### src/rtl/vec_result_drain.sv
// Double-buffered drain of a 16-lane vector ALU result into a one-lane-per-beat
// valid/ready stream; captures arriving while both buffers are full are counted and dropped.
`timescale 1ns/1ps
module vec_result_drain #(
  parameter int W      = 32,
  parameter int NLANES = 16
) (
  input  logic                  clk,
  input  logic                  rst,
  input  logic                  vec_alu_op,
  input  logic [NLANES*W-1:0]   res_in,
  input  logic [29:0]           instr_tag,
  output logic                  out_valid,
  input  logic                  out_ready,
  output logic [W-1:0]          out_data,
  output logic [3:0]            out_idx,
  output logic                  out_last,
  output logic [29:0]           out_tag,
  output logic                  busy,
  output logic [7:0]            drop_cnt
);

  localparam int CW = $clog2(NLANES);
  localparam logic [CW-1:0] LAST_LANE = CW'(NLANES - 1);

  typedef enum logic {S_IDLE, S_STREAM} state_e;

  state_e               state_q, state_d;
  logic [CW-1:0]        cnt_q, cnt_d;
  logic                 pend_full_q, pend_full_d;
  logic [7:0]           drop_q, drop_d;
  logic [NLANES*W-1:0]  act_data_q, pend_data_q;
  logic [29:0]          act_tag_q, pend_tag_q;

  logic act_load, act_from_pend, pend_load;
  logic handshake, at_last;

  assign handshake = (state_q == S_STREAM) && out_ready;
  assign at_last   = (cnt_q == LAST_LANE);

  // NOTE: sequential state uses non-blocking assignments so every flop samples
  // pre-edge values regardless of process ordering.
  always_ff @(posedge clk or negedge rst) begin
    if (!rst) begin
      state_q     <= S_IDLE;
      cnt_q       <= '0;
      pend_full_q <= 1'b0;
      drop_q      <= '0;
    end else begin
      state_q     <= state_d;
      cnt_q       <= cnt_d;
      pend_full_q <= pend_full_d;
      drop_q      <= drop_d;
    end
  end

  // NOTE: payload buffers carry no reset; their contents are only visible
  // through outputs gated by the reset-cleared state and full flags.
  always_ff @(posedge clk) begin
    if (act_load) begin
      act_data_q <= act_from_pend ? pend_data_q : res_in;
      act_tag_q  <= act_from_pend ? pend_tag_q  : instr_tag;
    end
    if (pend_load) begin
      pend_data_q <= res_in;
      pend_tag_q  <= instr_tag;
    end
  end

  // NOTE: every signal gets a default first so no path can infer a latch.
  always_comb begin
    state_d       = state_q;
    cnt_d         = cnt_q;
    pend_full_d   = pend_full_q;
    drop_d        = drop_q;
    act_load      = 1'b0;
    act_from_pend = 1'b0;
    pend_load     = 1'b0;
    unique case (state_q)
      S_IDLE: begin
        if (vec_alu_op) begin
          act_load = 1'b1;
          cnt_d    = '0;
          state_d  = S_STREAM;
        end
      end
      S_STREAM: begin
        if (handshake && at_last) begin
          cnt_d = '0;
          // Active buffer frees this edge: refill from pending or straight from the capture.
          if (pend_full_q) begin
            act_load      = 1'b1;
            act_from_pend = 1'b1;
            if (vec_alu_op) pend_load   = 1'b1;
            else            pend_full_d = 1'b0;
          end else if (vec_alu_op) begin
            act_load = 1'b1;
          end else begin
            state_d = S_IDLE;
          end
        end else begin
          if (handshake) cnt_d = cnt_q + CW'(1);
          if (vec_alu_op) begin
            if (!pend_full_q) begin
              pend_load   = 1'b1;
              pend_full_d = 1'b1;
            end else if (drop_q != 8'hFF) begin
              drop_d = drop_q + 8'd1;
            end
          end
        end
      end
      default: state_d = S_IDLE;
    endcase
  end

  always_comb begin
    out_valid = (state_q == S_STREAM);
    busy      = out_valid || pend_full_q;
    drop_cnt  = drop_q;
    out_data  = '0;
    out_idx   = '0;
    out_last  = 1'b0;
    out_tag   = '0;
    if (out_valid) begin
      out_data = act_data_q[cnt_q*W +: W];
      out_idx  = 4'(cnt_q);
      out_last = at_last;
      out_tag  = act_tag_q;
    end
  end

endmodule

### config.mk
export PLATFORM = asap7
export DESIGN_NAME = vec_result_drain
export DESIGN_NICKNAME = d
export VERILOG_FILES = /design/src/rtl/vec_result_drain.sv
export SDC_FILE = /design/constraint.sdc
export NUM_CORES = 1
export LEC_CHECK = 0
export BUFFER_PORTS_ARGS = -buffer_cell BUFx4_ASAP7_75t_R
export CAP_MARGIN = 0
export CORE_MARGIN = 1
export CORE_UTILIZATION = 54
export CORNER = TC
export CTS_BUF_LIST = BUFx16f_ASAP7_75t_R
export DETAILED_ROUTE_END_ITERATION = 16
export PLACE_DENSITY = 0.77
export SLEW_MARGIN = 20
export SYNTH_ARGS = -nofsm -noshare
export SYNTH_HDL_FRONTEND = slang
export SYNTH_SLANG_ARGS = --single-unit
### constraint.sdc
# times in ps, capacitances in fF
create_clock -name clk -period 340 [get_ports clk]
set_clock_uncertainty 10 [all_clocks]
set_input_delay 34 -clock clk [delete_from_list [all_inputs] [get_ports clk]]
set_output_delay 34 -clock clk [all_outputs]
set_load 0.5 [all_outputs]
# --- Word level (Yosys, flattened, before mapping) ---
# Index checks and enable logic that the tools add are counted.
classes:
  n_reduce_logical: 7
  bitwise_logic: 2
  shift: 1
  mux: 26
  eq_ne: 4
  addsub: 2
ops:
  columns: ["cell", "count"]
  rows:
  - ["$mux W512", 1]
  - ["$shiftx A512 B10 Y32", 1]
  - ["$mux W30", 2]
  - ["$mux W32", 1]
  - ["$mux W4", 4]
  - ["$mux W1", 15]
  - ["$add A8 B1 Y8 const B", 1]
  - ["$ne A8 B8 Y1 const B", 1]
  - ["$pmux W4 S2", 1]
  - ["$reduce_and A5 Y1", 1]
  - ["$add A4 B1 Y4 const B", 1]
  - ["$eq A4 B4 Y1 const B", 1]
  - ["$pmux W1 S2", 2]
  - ["$reduce_and A2 Y1", 2]
  - ["$ne A3 B1 Y1 const B", 1]
  - ["$logic_and A1 B1 Y1", 2]
  - ["$ne A2 B2 Y1 const B", 1]
  - ["$not A1 Y1", 2]
  - ["$reduce_bool A2 Y1", 1]
  - ["$logic_or A1 B1 Y1", 1]
totals:
  register_bits: 1098
  output_inout_bits: 77
  wordCells: 50

# --- Depth between registers and ports, before layout ---
# Gate-level depths: netlist of run 1.
logic_depth:
  ltp_word: 5
  ltp_mapped: 10

# --- Worst setup path before layout of run 1 ---
# No wires, ideal clock.
synth_path:
  path_type: "register -> register"
  from: "register pend_full_q"
  to: "register act_data_q[460]"
  period_less_slack_ps: 334.3
  path_buffers: 4
  setup_slack_ps: 5.7
  required_time_ps: 308.8
  arrival_time_ps: 303.1
  stages_incl_launch_ff: 9
  path_cell_list: "DFFASRHQNx1 OR3x1 OR4x1 BUFx3 BUFx3 BUFx2 BUFx2 OA211x2 AOI21x1"
synth_via:
  elab_chain_len: 4
  elab_cells_between_ends: 7
synth_rtl:
  columns: ["item", "line", "rtl"]
  rows:
  - ["from (decl)", "30", "logic pend_full_q, pend_full_d;"]
  - ["from (signal assigned)", "52", "pend_full_q <= pend_full_d;"]
  - ["$mux W1", "91", "if (pend_full_q) begin"]
  - ["$mux W1", "88", "if (handshake && at_last) begin"]
  - ["$mux W1", "79", "unique case (state_q)"]
  - ["$mux W512", "61", "act_data_q <= act_from_pend ? pend_data_q : res_in;"]
  - ["to (signal assigned)", "61", null]
  - ["to (decl)", "32", "logic [NLANES*W-1:0] act_data_q, pend_data_q;"]
# Parallel ways exist; a longest one is shown, timed or not.
# A chain may end at the register's enable or synchronous reset.

# --- Worst setup path after layout of run 1 ---
layout_path:
  from: "register cnt_q[0]"
  to: "output out_data[21]"
layout_via:
  elab_chain_len: 2
layout_rtl:
  columns: ["item", "line", "rtl"]
  rows:
  - ["from (decl)", "29", "logic [CW-1:0] cnt_q, cnt_d;"]
  - ["from (signal assigned)", "51", "cnt_q <= cnt_d;"]
  - ["$shiftx A512 B10 Y32", "126", "out_data = act_data_q[cnt_q*W +: W];"]
  - ["$mux W32", "125", "if (out_valid) begin"]
  - ["to (decl)", "15", "output logic [W-1:0] out_data,"]
# Every way passes these cells.

==> qor.txt, run 1 <==
Run status -> finished, violations left
Violations in the final reports -> negative setup slack
Worst-case headroom to the max-slew limit -> 0.613
Syn. warnings -> 1
Global-route wire length before repair -> 32600 um
Vertical die dimension -> 39.2 um
Worst reg2reg setup slack -> -69 ps
Post-route DRC violation count -> 0
Worst hold path stage count -> 5
Top library cells by usage in the layout, fill and taps aside -> BUFx2_ASAP7_75t_R (1094), DFFHQNx1_ASAP7_75t_R (1084), INVx1_ASAP7_75t_R (643)
Synth Register Bits -> 1098
Footprint of the flip-flops and latches -> 321 um2
Unique cell type count in the Yosys netlist -> 26
Die ar. -> 1540 um2
Timing startpoint of the critical path -> cnt_q[0]
Type of the most critical hold path -> in2reg
Synthesized area divided by synthesized cell count -> 0.130 um2
F_max -> 2230 MHz
Data required, critical path -> 296 ps
Pwr per Cell Area -> 20700 nW/um2
Filler cell count in the final layout -> 5898
Part of the cycle the worst path needs -> 1.32
Boundary Pins -> 623
Number of buffers on the longest clock path -> 3
Hold endpoint -> act_data_q[457]
Kind of capture point of the worst setup path -> primary output
Leftover overflow at the end of global routing -> 0
Antenna cells -> 0
Final Wtd Congestion -> 0.599
Count of mapped cells out of synthesis -> 5761
Cell type with the largest total area after synthesis -> DFFHQNx1_ASAP7_75t_R
Final WL -> 23200 um
RSZ-0062 raised after global routing -> true
Area of the multi-input gates -> 358 um2
Worst R2R End -> act_data_q[278]
Total clock sinks -> 1098
Row count -> 137
Final critical delay including setup and external delays -> 449 ps
Number of buffers inserted during clock tree synthesis -> 58
Reg2reg start -> cnt_q[0]
Worst-path maximum fanout -> 7
Max Used Layer -> M6
Number of global-route vias before repair -> 55300
Syn Std Cell Area -> 747 um2
Startpoint kind of the worst setup timing path -> flip-flop
Starting density of the core -> 0.543
Routed M3 length -> 11100 um
Clock latency on the worst-skew pair -> 96 ps
Clock-pin slew on the worst setup and hold paths -> 19 ps
Final hold violation count -> 0
Leakage power of the design -> 0.942 uW
Layout-stage area growth over the synthesis result -> 27.6%
Overall die width -> 39.2 um
Finish-stage setup viols -> 1160
Final-stage net count -> 7966
WS Path Type -> reg2out
Total routing resource utilization after global routing -> 0.169
Top cells by area, synth -> DFFHQNx1_ASAP7_75t_R (42%), OA211x2_ASAP7_75t_R (9.7%), AOI21x1_ASAP7_75t_R (8.5%)
CP arrival -> 405 ps
Fraction of post-synthesis cell area in the top cell type by area -> 0.423
Beginning of the worst hold path -> res_in[457]
Sequential-to-total area share from yosys stat -> 0.431
Maximum number of pins on one net before global-route repair -> 83
Pre-CTS worst setup slack -> -15.4 ps
Worst-Margin Slew -> 124 ps
Final antenna-violating net count -> 0
Initial DRC count -> 1628
Htree depth -> 2
Total half-perimeter wirelength after legalization and detailed placement -> 15400 um
Share of post-route cells with drive strength above 1 -> 0.493
Setup slack of the critical path after layout -> -109 ps
Routed via count divided by cell count -> 8.06
Post-layout power -> 19800 uW
Fin Hold WS -> 6.04 ps
Wire length on M2 -> 7580 um
Max Slew Vio Count -> 0
Post-detailed-route wirelength per cell -> 2.97 um
Wire length on M4 -> 3410 um
Clock root cell -> BUFx16f_ASAP7_75t_R
Most frequent standard cell in the layout excluding fill and tap cells -> BUFx2_ASAP7_75t_R
Number of detailed-route iterations in the first pass -> 4
Number of port buffers -> 622
Depth of the most critical reg-to-reg path -> 9
Placeable core area -> 1370 um2
Clock tree from TritonCTS -> built
Largest vdd supply drop -> 9.82 mV
Count of vias placed by the detailed router -> 63000
Max capacitance violation total -> 0
[flip-flops by register name, summed over array words and instances, names as in the netlist]
name         count
pend_tag_q      30
cnt_q            4
pend_full_q      1
act_data_q     512
out_valid        1
drop_cnt         8
pend_data_q    512
act_tag_q       30
[synthesized netlist by cell type]
cell	instances
DFFHQNx1_ASAP7_75t_R	1084
INVx1_ASAP7_75t_R	639
NAND2x1_ASAP7_75t_R	629
OA211x2_ASAP7_75t_R	624
OR3x1_ASAP7_75t_R	589
OA21x2_ASAP7_75t_R	569
AOI21x1_ASAP7_75t_R	542
BUFx2_ASAP7_75t_R	401
AND2x2_ASAP7_75t_R	181
AO21x1_ASAP7_75t_R	181
BUFx3_ASAP7_75t_R	70
AOI22x1_ASAP7_75t_R	64
BUFx4f_ASAP7_75t_R	46
NOR2x1_ASAP7_75t_R	39
AO33x2_ASAP7_75t_R	32
OAI21x1_ASAP7_75t_R	27
DFFASRHQNx1_ASAP7_75t_R	14
BUFx6f_ASAP7_75t_R	8
OR4x1_ASAP7_75t_R	6
XNOR2x2_ASAP7_75t_R	6
AND3x1_ASAP7_75t_R	3
AND4x1_ASAP7_75t_R	2
AO32x1_ASAP7_75t_R	2
INVx2_ASAP7_75t_R	1
OR2x2_ASAP7_75t_R	1
TIEHIx1_ASAP7_75t_R	1
[worst max path at each step]
stage | to | cells past startpoint
after floorplan | act_data_q[460] | 8
after global placement | act_data_q[503] | 7
after detailed placement | out_data[2] | 7
after CTS | out_data[21] | 8
after global routing | out_data[8] | 9
final | out_data[21] | 8
[worst max-delay path, stage by stage (launching register included)]
cell and delay [ps]:
DFFASRHQNx1_ASAP7_75t_R 61, BUFx6f_ASAP7_75t_R 28, BUFx6f_ASAP7_75t_R 27, BUFx12f_ASAP7_75t_R 22, NAND2x1_ASAP7_75t_R 8, OA211x2_ASAP7_75t_R 40, OR3x1_ASAP7_75t_R 44, AO33x2_ASAP7_75t_R 47
BUFx4_ASAP7_75t_R 29
[logic make-up after synthesis]
kind of cell | count (synthesis) | share of synthesized area
other cells | 1 | 0.0000586
buf+inv | 1165 | 0.0936
compound gates | 2041 | 0.304
simple gates | 1450 | 0.170
flops | 1098 | 0.431
xor+xnor | 6 | 0.00129
[metal layers]
| metal | GRT usage | up-vias |
|---|---|---|
| M6 | 0 | 0 |
| M2 | 0.394 | 33900 |
| M1 | - | 22900 |
| M4 | 0.0467 | 682 |
| M5 | 0.0492 | 16 |
| M7 | 0 | - |
| M3 | 0.340 | 5520 |
[area by class of cell]
type	instances	area share
Multi-Input combinational cell	3497	0.376
Sequential cell	1098	0.337
Timing Repair Buffer	2110	0.220
Inverter	640	0.0296
Clock buffer	66	0.0222
Tap cell	343	0.0105
Clock inverter	44	0.00373
Tie cell	14	0.000643
Timing Repair inverter	1	0.000199
[repair_timing]
item | 4_1_cts | 5_1_grt
hold buffers | 1093 | 0
setup endpoints to repair | 806 | 1160
pin swaps | 72 | 97
resized for setup | 280 | 146
endpoints found under the hold margin | 1104 | 0
setup buffers | 23 | 18
gates cloned | 33 | 42
[where the power goes]
group | total, uW | switching (uW) | internal [uW] | leakage, uW
combinational | 8350 | 3890 | 4450 | 0.656
clock | 2800 | 1420 | 1380 | 0.0371
sequential | 8620 | 1290 | 7330 | 0.249
[metrics by stage]
stage | std cells | utilization | area [um2] | TNS (ps)
floorplan | 5774 | - | 747 | 0
global placement | 6495 | 0.593 | 815 | -1672
detailed placement | 6495 | 0.593 | 815 | -4325
CTS | 7753 | 0.682 | 937 | -44303
global route | 7813 | 0.693 | 953 | -64630
finish | 7813 | 0.693 | 953 | -58433
No activity file was read; power rests on OpenSTA's default activity.
==> run 2: changes to the inputs <==
--- a/config.mk
+++ b/config.mk
@@ -7,13 +7,14 @@
 export LEC_CHECK = 0
 export BUFFER_PORTS_ARGS = -buffer_cell BUFx4_ASAP7_75t_R
 export CAP_MARGIN = 0
-export CORE_MARGIN = 1
+export CORE_MARGIN = 1.5
 export CORE_UTILIZATION = 54
 export CORNER = TC
 export CTS_BUF_LIST = BUFx16f_ASAP7_75t_R
 export DETAILED_ROUTE_END_ITERATION = 16
+export HOLD_SLACK_MARGIN = 10.0
 export PLACE_DENSITY = 0.77
-export SLEW_MARGIN = 20
+export SLEW_MARGIN = 25
 export SYNTH_ARGS = -nofsm -noshare
 export SYNTH_HDL_FRONTEND = slang
 export SYNTH_SLANG_ARGS = --single-unit
==> run 2 against run 1 <==
  * Power fell by 0.13%
  * Worst setup slack worse by 1.9 ps
  * Register-to-register slack worse by 37 ps
  * Sequential power about the same
  * The run still ends with negative setup slack unresolved
  * Largest power group unchanged
  * Combinational power barely moved
  * Hold slack improved by 13 ps
==> qor.txt, run 2 (synthesis results as in run 1) <==
Run status -> finished, violations left
Violations in the final reports -> negative setup slack
Sequential cell fraction of total power -> 0.437 (about the same)
Layout-stage area growth over the synthesis result -> 30.2%
Clock latency on the worst-skew pair -> 93 ps (-2 ps)
Data required, critical path -> 296 ps (about the same)
Max Slew Vio Count -> 0 (unchanged)
Worst-path maximum fanout -> 35 (+28)
Total routing resource utilization after global routing -> 0.169 (-0.000943)
Antenna cells -> 0 (unchanged)
Clock network fraction of total power -> 0.138 (-0.004)
Share of total power consumed by net switching -> 0.338 (+0.00360)
Startpoint kind of the worst setup timing path -> flip-flop
Part of the cycle the worst path needs -> 1.33 (+0.00563)
Most frequent standard cell in the layout excluding fill and tap cells -> BUFx2_ASAP7_75t_R
Placeable core area -> 1370 um2 (unchanged)
Number of buffers on the longest clock path -> 3 (unchanged)
Top flop regs -> act_data_q (512), pend_data_q (512)
Depth of the most critical reg-to-reg path -> 10 (+1)
CP arrival -> 407 ps (+2 ps)
Worst hold path stage count -> 5 (unchanged)
Final design instance area without fill -> 972 um2 (+2.0%)
Htree depth -> 2 (unchanged)
Vertical die dimension -> 40.2 um (+2.6%)
Setup slack of the critical path after layout -> -111 ps (-1.91 ps)
Worst reg2reg setup slack -> -107 ps (-37 ps)
Total placed instance area -> 815 um2 (about the same)
Total Negative Setup Slacks -> -83667 ps (-25234 ps)
Reg2reg start -> cnt_q[0]
Final antenna-violating net count -> 0 (unchanged)
Final WL -> 24800 um (+6.9%)
Final hold violation count -> 0 (unchanged)
Total half-perimeter wirelength after legalization and detailed placement -> 15500 um (+1.0%)
Internal portion of total power -> 13100 uW (-0.67%)
Number of detailed-route iterations in the first pass -> 7 (+3)
Logic pwr share -> 0.424 (+0.002)
M3 usage -> 0.349 (+0.00945)
Initial DRC count -> 1667 (+2.4%)
Total clock sinks -> 1098 (unchanged)
Finish-stage setup viols -> 1153 (-0.60%)
Count of vias placed by the detailed router -> 66100 (+4.9%)
Starting density of the core -> 0.543 (unchanged)
Pwr per Cell Area -> 20300 nW/um2 (-2.1%)
Clock-pin slew on the worst setup and hold paths -> 18 ps (-2 ps)
F_max -> 2220 MHz (-0.42%)
Worst R2R End -> act_tag_q[16]
Row count -> 137 (unchanged)
Post-route DRC violation count -> 0 (unchanged)
Clock tree from TritonCTS -> built
Final Wtd Congestion -> 0.612 (+2.3%)
Post-detailed-route wirelength per cell -> 3.03 um (+2.3%)
Boundary Pins -> 623 (unchanged)
WS Path Type -> reg2out
Hold endpoint -> pend_data_q[250]
Overall die width -> 40.2 um (+2.6%)
Largest vdd supply drop -> 8.89 mV (-9.5%)
Number of buffers inserted during clock tree synthesis -> 58 (unchanged)
Global routing M4 resource utilization -> 0.0564 (+0.00963)
Global-route wire length before repair -> 34200 um (+5.1%)
Final-stage net count -> 8323 (+4.5%)
Final critical delay including setup and external delays -> 451 ps (+1.91 ps)
Share of post-route cells with drive strength above 1 -> 0.512 (+0.0182)
RSZ-0062 raised after global routing -> true
Worst-case headroom to the max-slew limit -> 0.529 (-0.0845)
Routed via count divided by cell count -> 8.09 (+0.36%)
Type of the most critical hold path -> in2reg
Number of port buffers -> 622 (unchanged)
Number of global-route vias before repair -> 57000 (+3.0%)
Maximum number of pins on one net before global-route repair -> 109 (+31%)
Max capacitance violation total -> 0 (unchanged)
Leftover overflow at the end of global routing -> 0 (unchanged)
Beginning of the worst hold path -> res_in[250]
Die ar. -> 1610 um2 (+5.2%)
Leakage power of the design -> 0.952 uW (+1.0%)
Power spent charging and discharging nets -> 6670 uW (+0.94%)
Clock root cell -> BUFx16f_ASAP7_75t_R
Kind of capture point of the worst setup path -> primary output
Top library cells by usage in the layout, fill and taps aside -> BUFx2_ASAP7_75t_R (1485), DFFHQNx1_ASAP7_75t_R (1084), INVx1_ASAP7_75t_R (644)
Highest-utilization routing layer at the global route stage -> M2
GR Util M2 -> 0.369 (-0.0247)
Worst-Margin Slew -> 151 ps (+27.0 ps)
run 2: cell types whose count changed in the layout (fill, tap and decap cells not counted), sizes merged:
cell     delta
INV         +1
CKINVDC     -2
BUF       +355
run 2: stage by stage:
stage	util	total power (uW)	hold slack, ps	cells	setup slack (ps)
6_report	0.707	19700	18.6	8167	-111
5_1_grt	0.707	20100	12.3	8167	-120
4_1_cts	0.692	19300	-24.0	7966	-111
3_5_place_dp	0.593	16000	31.6	6477	-21.7
3_3_place_gp	0.593	16000	31.3	6477	-17.6
2_1_floorplan	-	14100	2.84	5774	5.72
run 2: routing by layer:
layer / wire [um] / up-vias
M3: 12300 / 6157
M2: 7700 / 35400
M7: 0 / -
M4: 3630 / 841
M1: - / 23600
M5: 1170 / 10
M6: 6 / 0
run 2: worst max-delay path by stage:
stage | startpoint | end | slack (ps) | depth (start not counted)
detailed placement | cnt_q[0] | act_data_q[87] | -22 | 8
finish | cnt_q[0] | out_data[9] | -111 | 7
global route | cnt_q[1] | out_data[23] | -120 | 8
floorplan | pend_full_q | act_data_q[460] | 6 | 8
global placement | cnt_q[0] | act_data_q[93] | -18 | 8
CTS | cnt_q[0] | out_data[14] | -111 | 8
run 2: power by group through the flow:
| stage | Combinational (uW) | Clock, uW | Sequential [uW] |
|---|---|---|---|
| 2_1_floorplan | 5630 | 0 | 8510 |
| 3_3_place_gp | 7260 | 0 | 8690 |
| 3_5_place_dp | 7320 | 0 | 8720 |
| 4_1_cts | 7980 | 2710 | 8580 |
| 5_1_grt | 8620 | 2810 | 8710 |
| 6_report | 8380 | 2730 | 8640 |
run 2: critical path, cell delays in order (launching register included):
cell                     delay, ps
DFFASRHQNx1_ASAP7_75t_R         65
BUFx3_ASAP7_75t_R               34
BUFx10_ASAP7_75t_R              34
AND2x2_ASAP7_75t_R              37
AO21x1_ASAP7_75t_R              30
AOI22x1_ASAP7_75t_R             24
AO33x2_ASAP7_75t_R              43
BUFx4_ASAP7_75t_R               29
run 2: final cells by class:
type | instances | area, um2
Multi-Input combinational cell | 3497 | 356
Clock buffer | 63 | 20.2
Tie cell | 14 | 0.612
Timing Repair Buffer | 2468 | 232
Fill cell | 5558 | 402
Inverter | 640 | 28.1
Tap cell | 343 | 10.0
Clock inverter | 44 | 3.08
Sequential cell | 1098 | 321
run 2: timing repair:
action,in CTS,in global routing
pin swaps,44,69
resized for setup,212,69
setup buffers,20,20
hold buffers,1329,156
hold endpoints to repair,1104,156
gates cloned,33,25
endpoints found under the setup margin,1081,1156
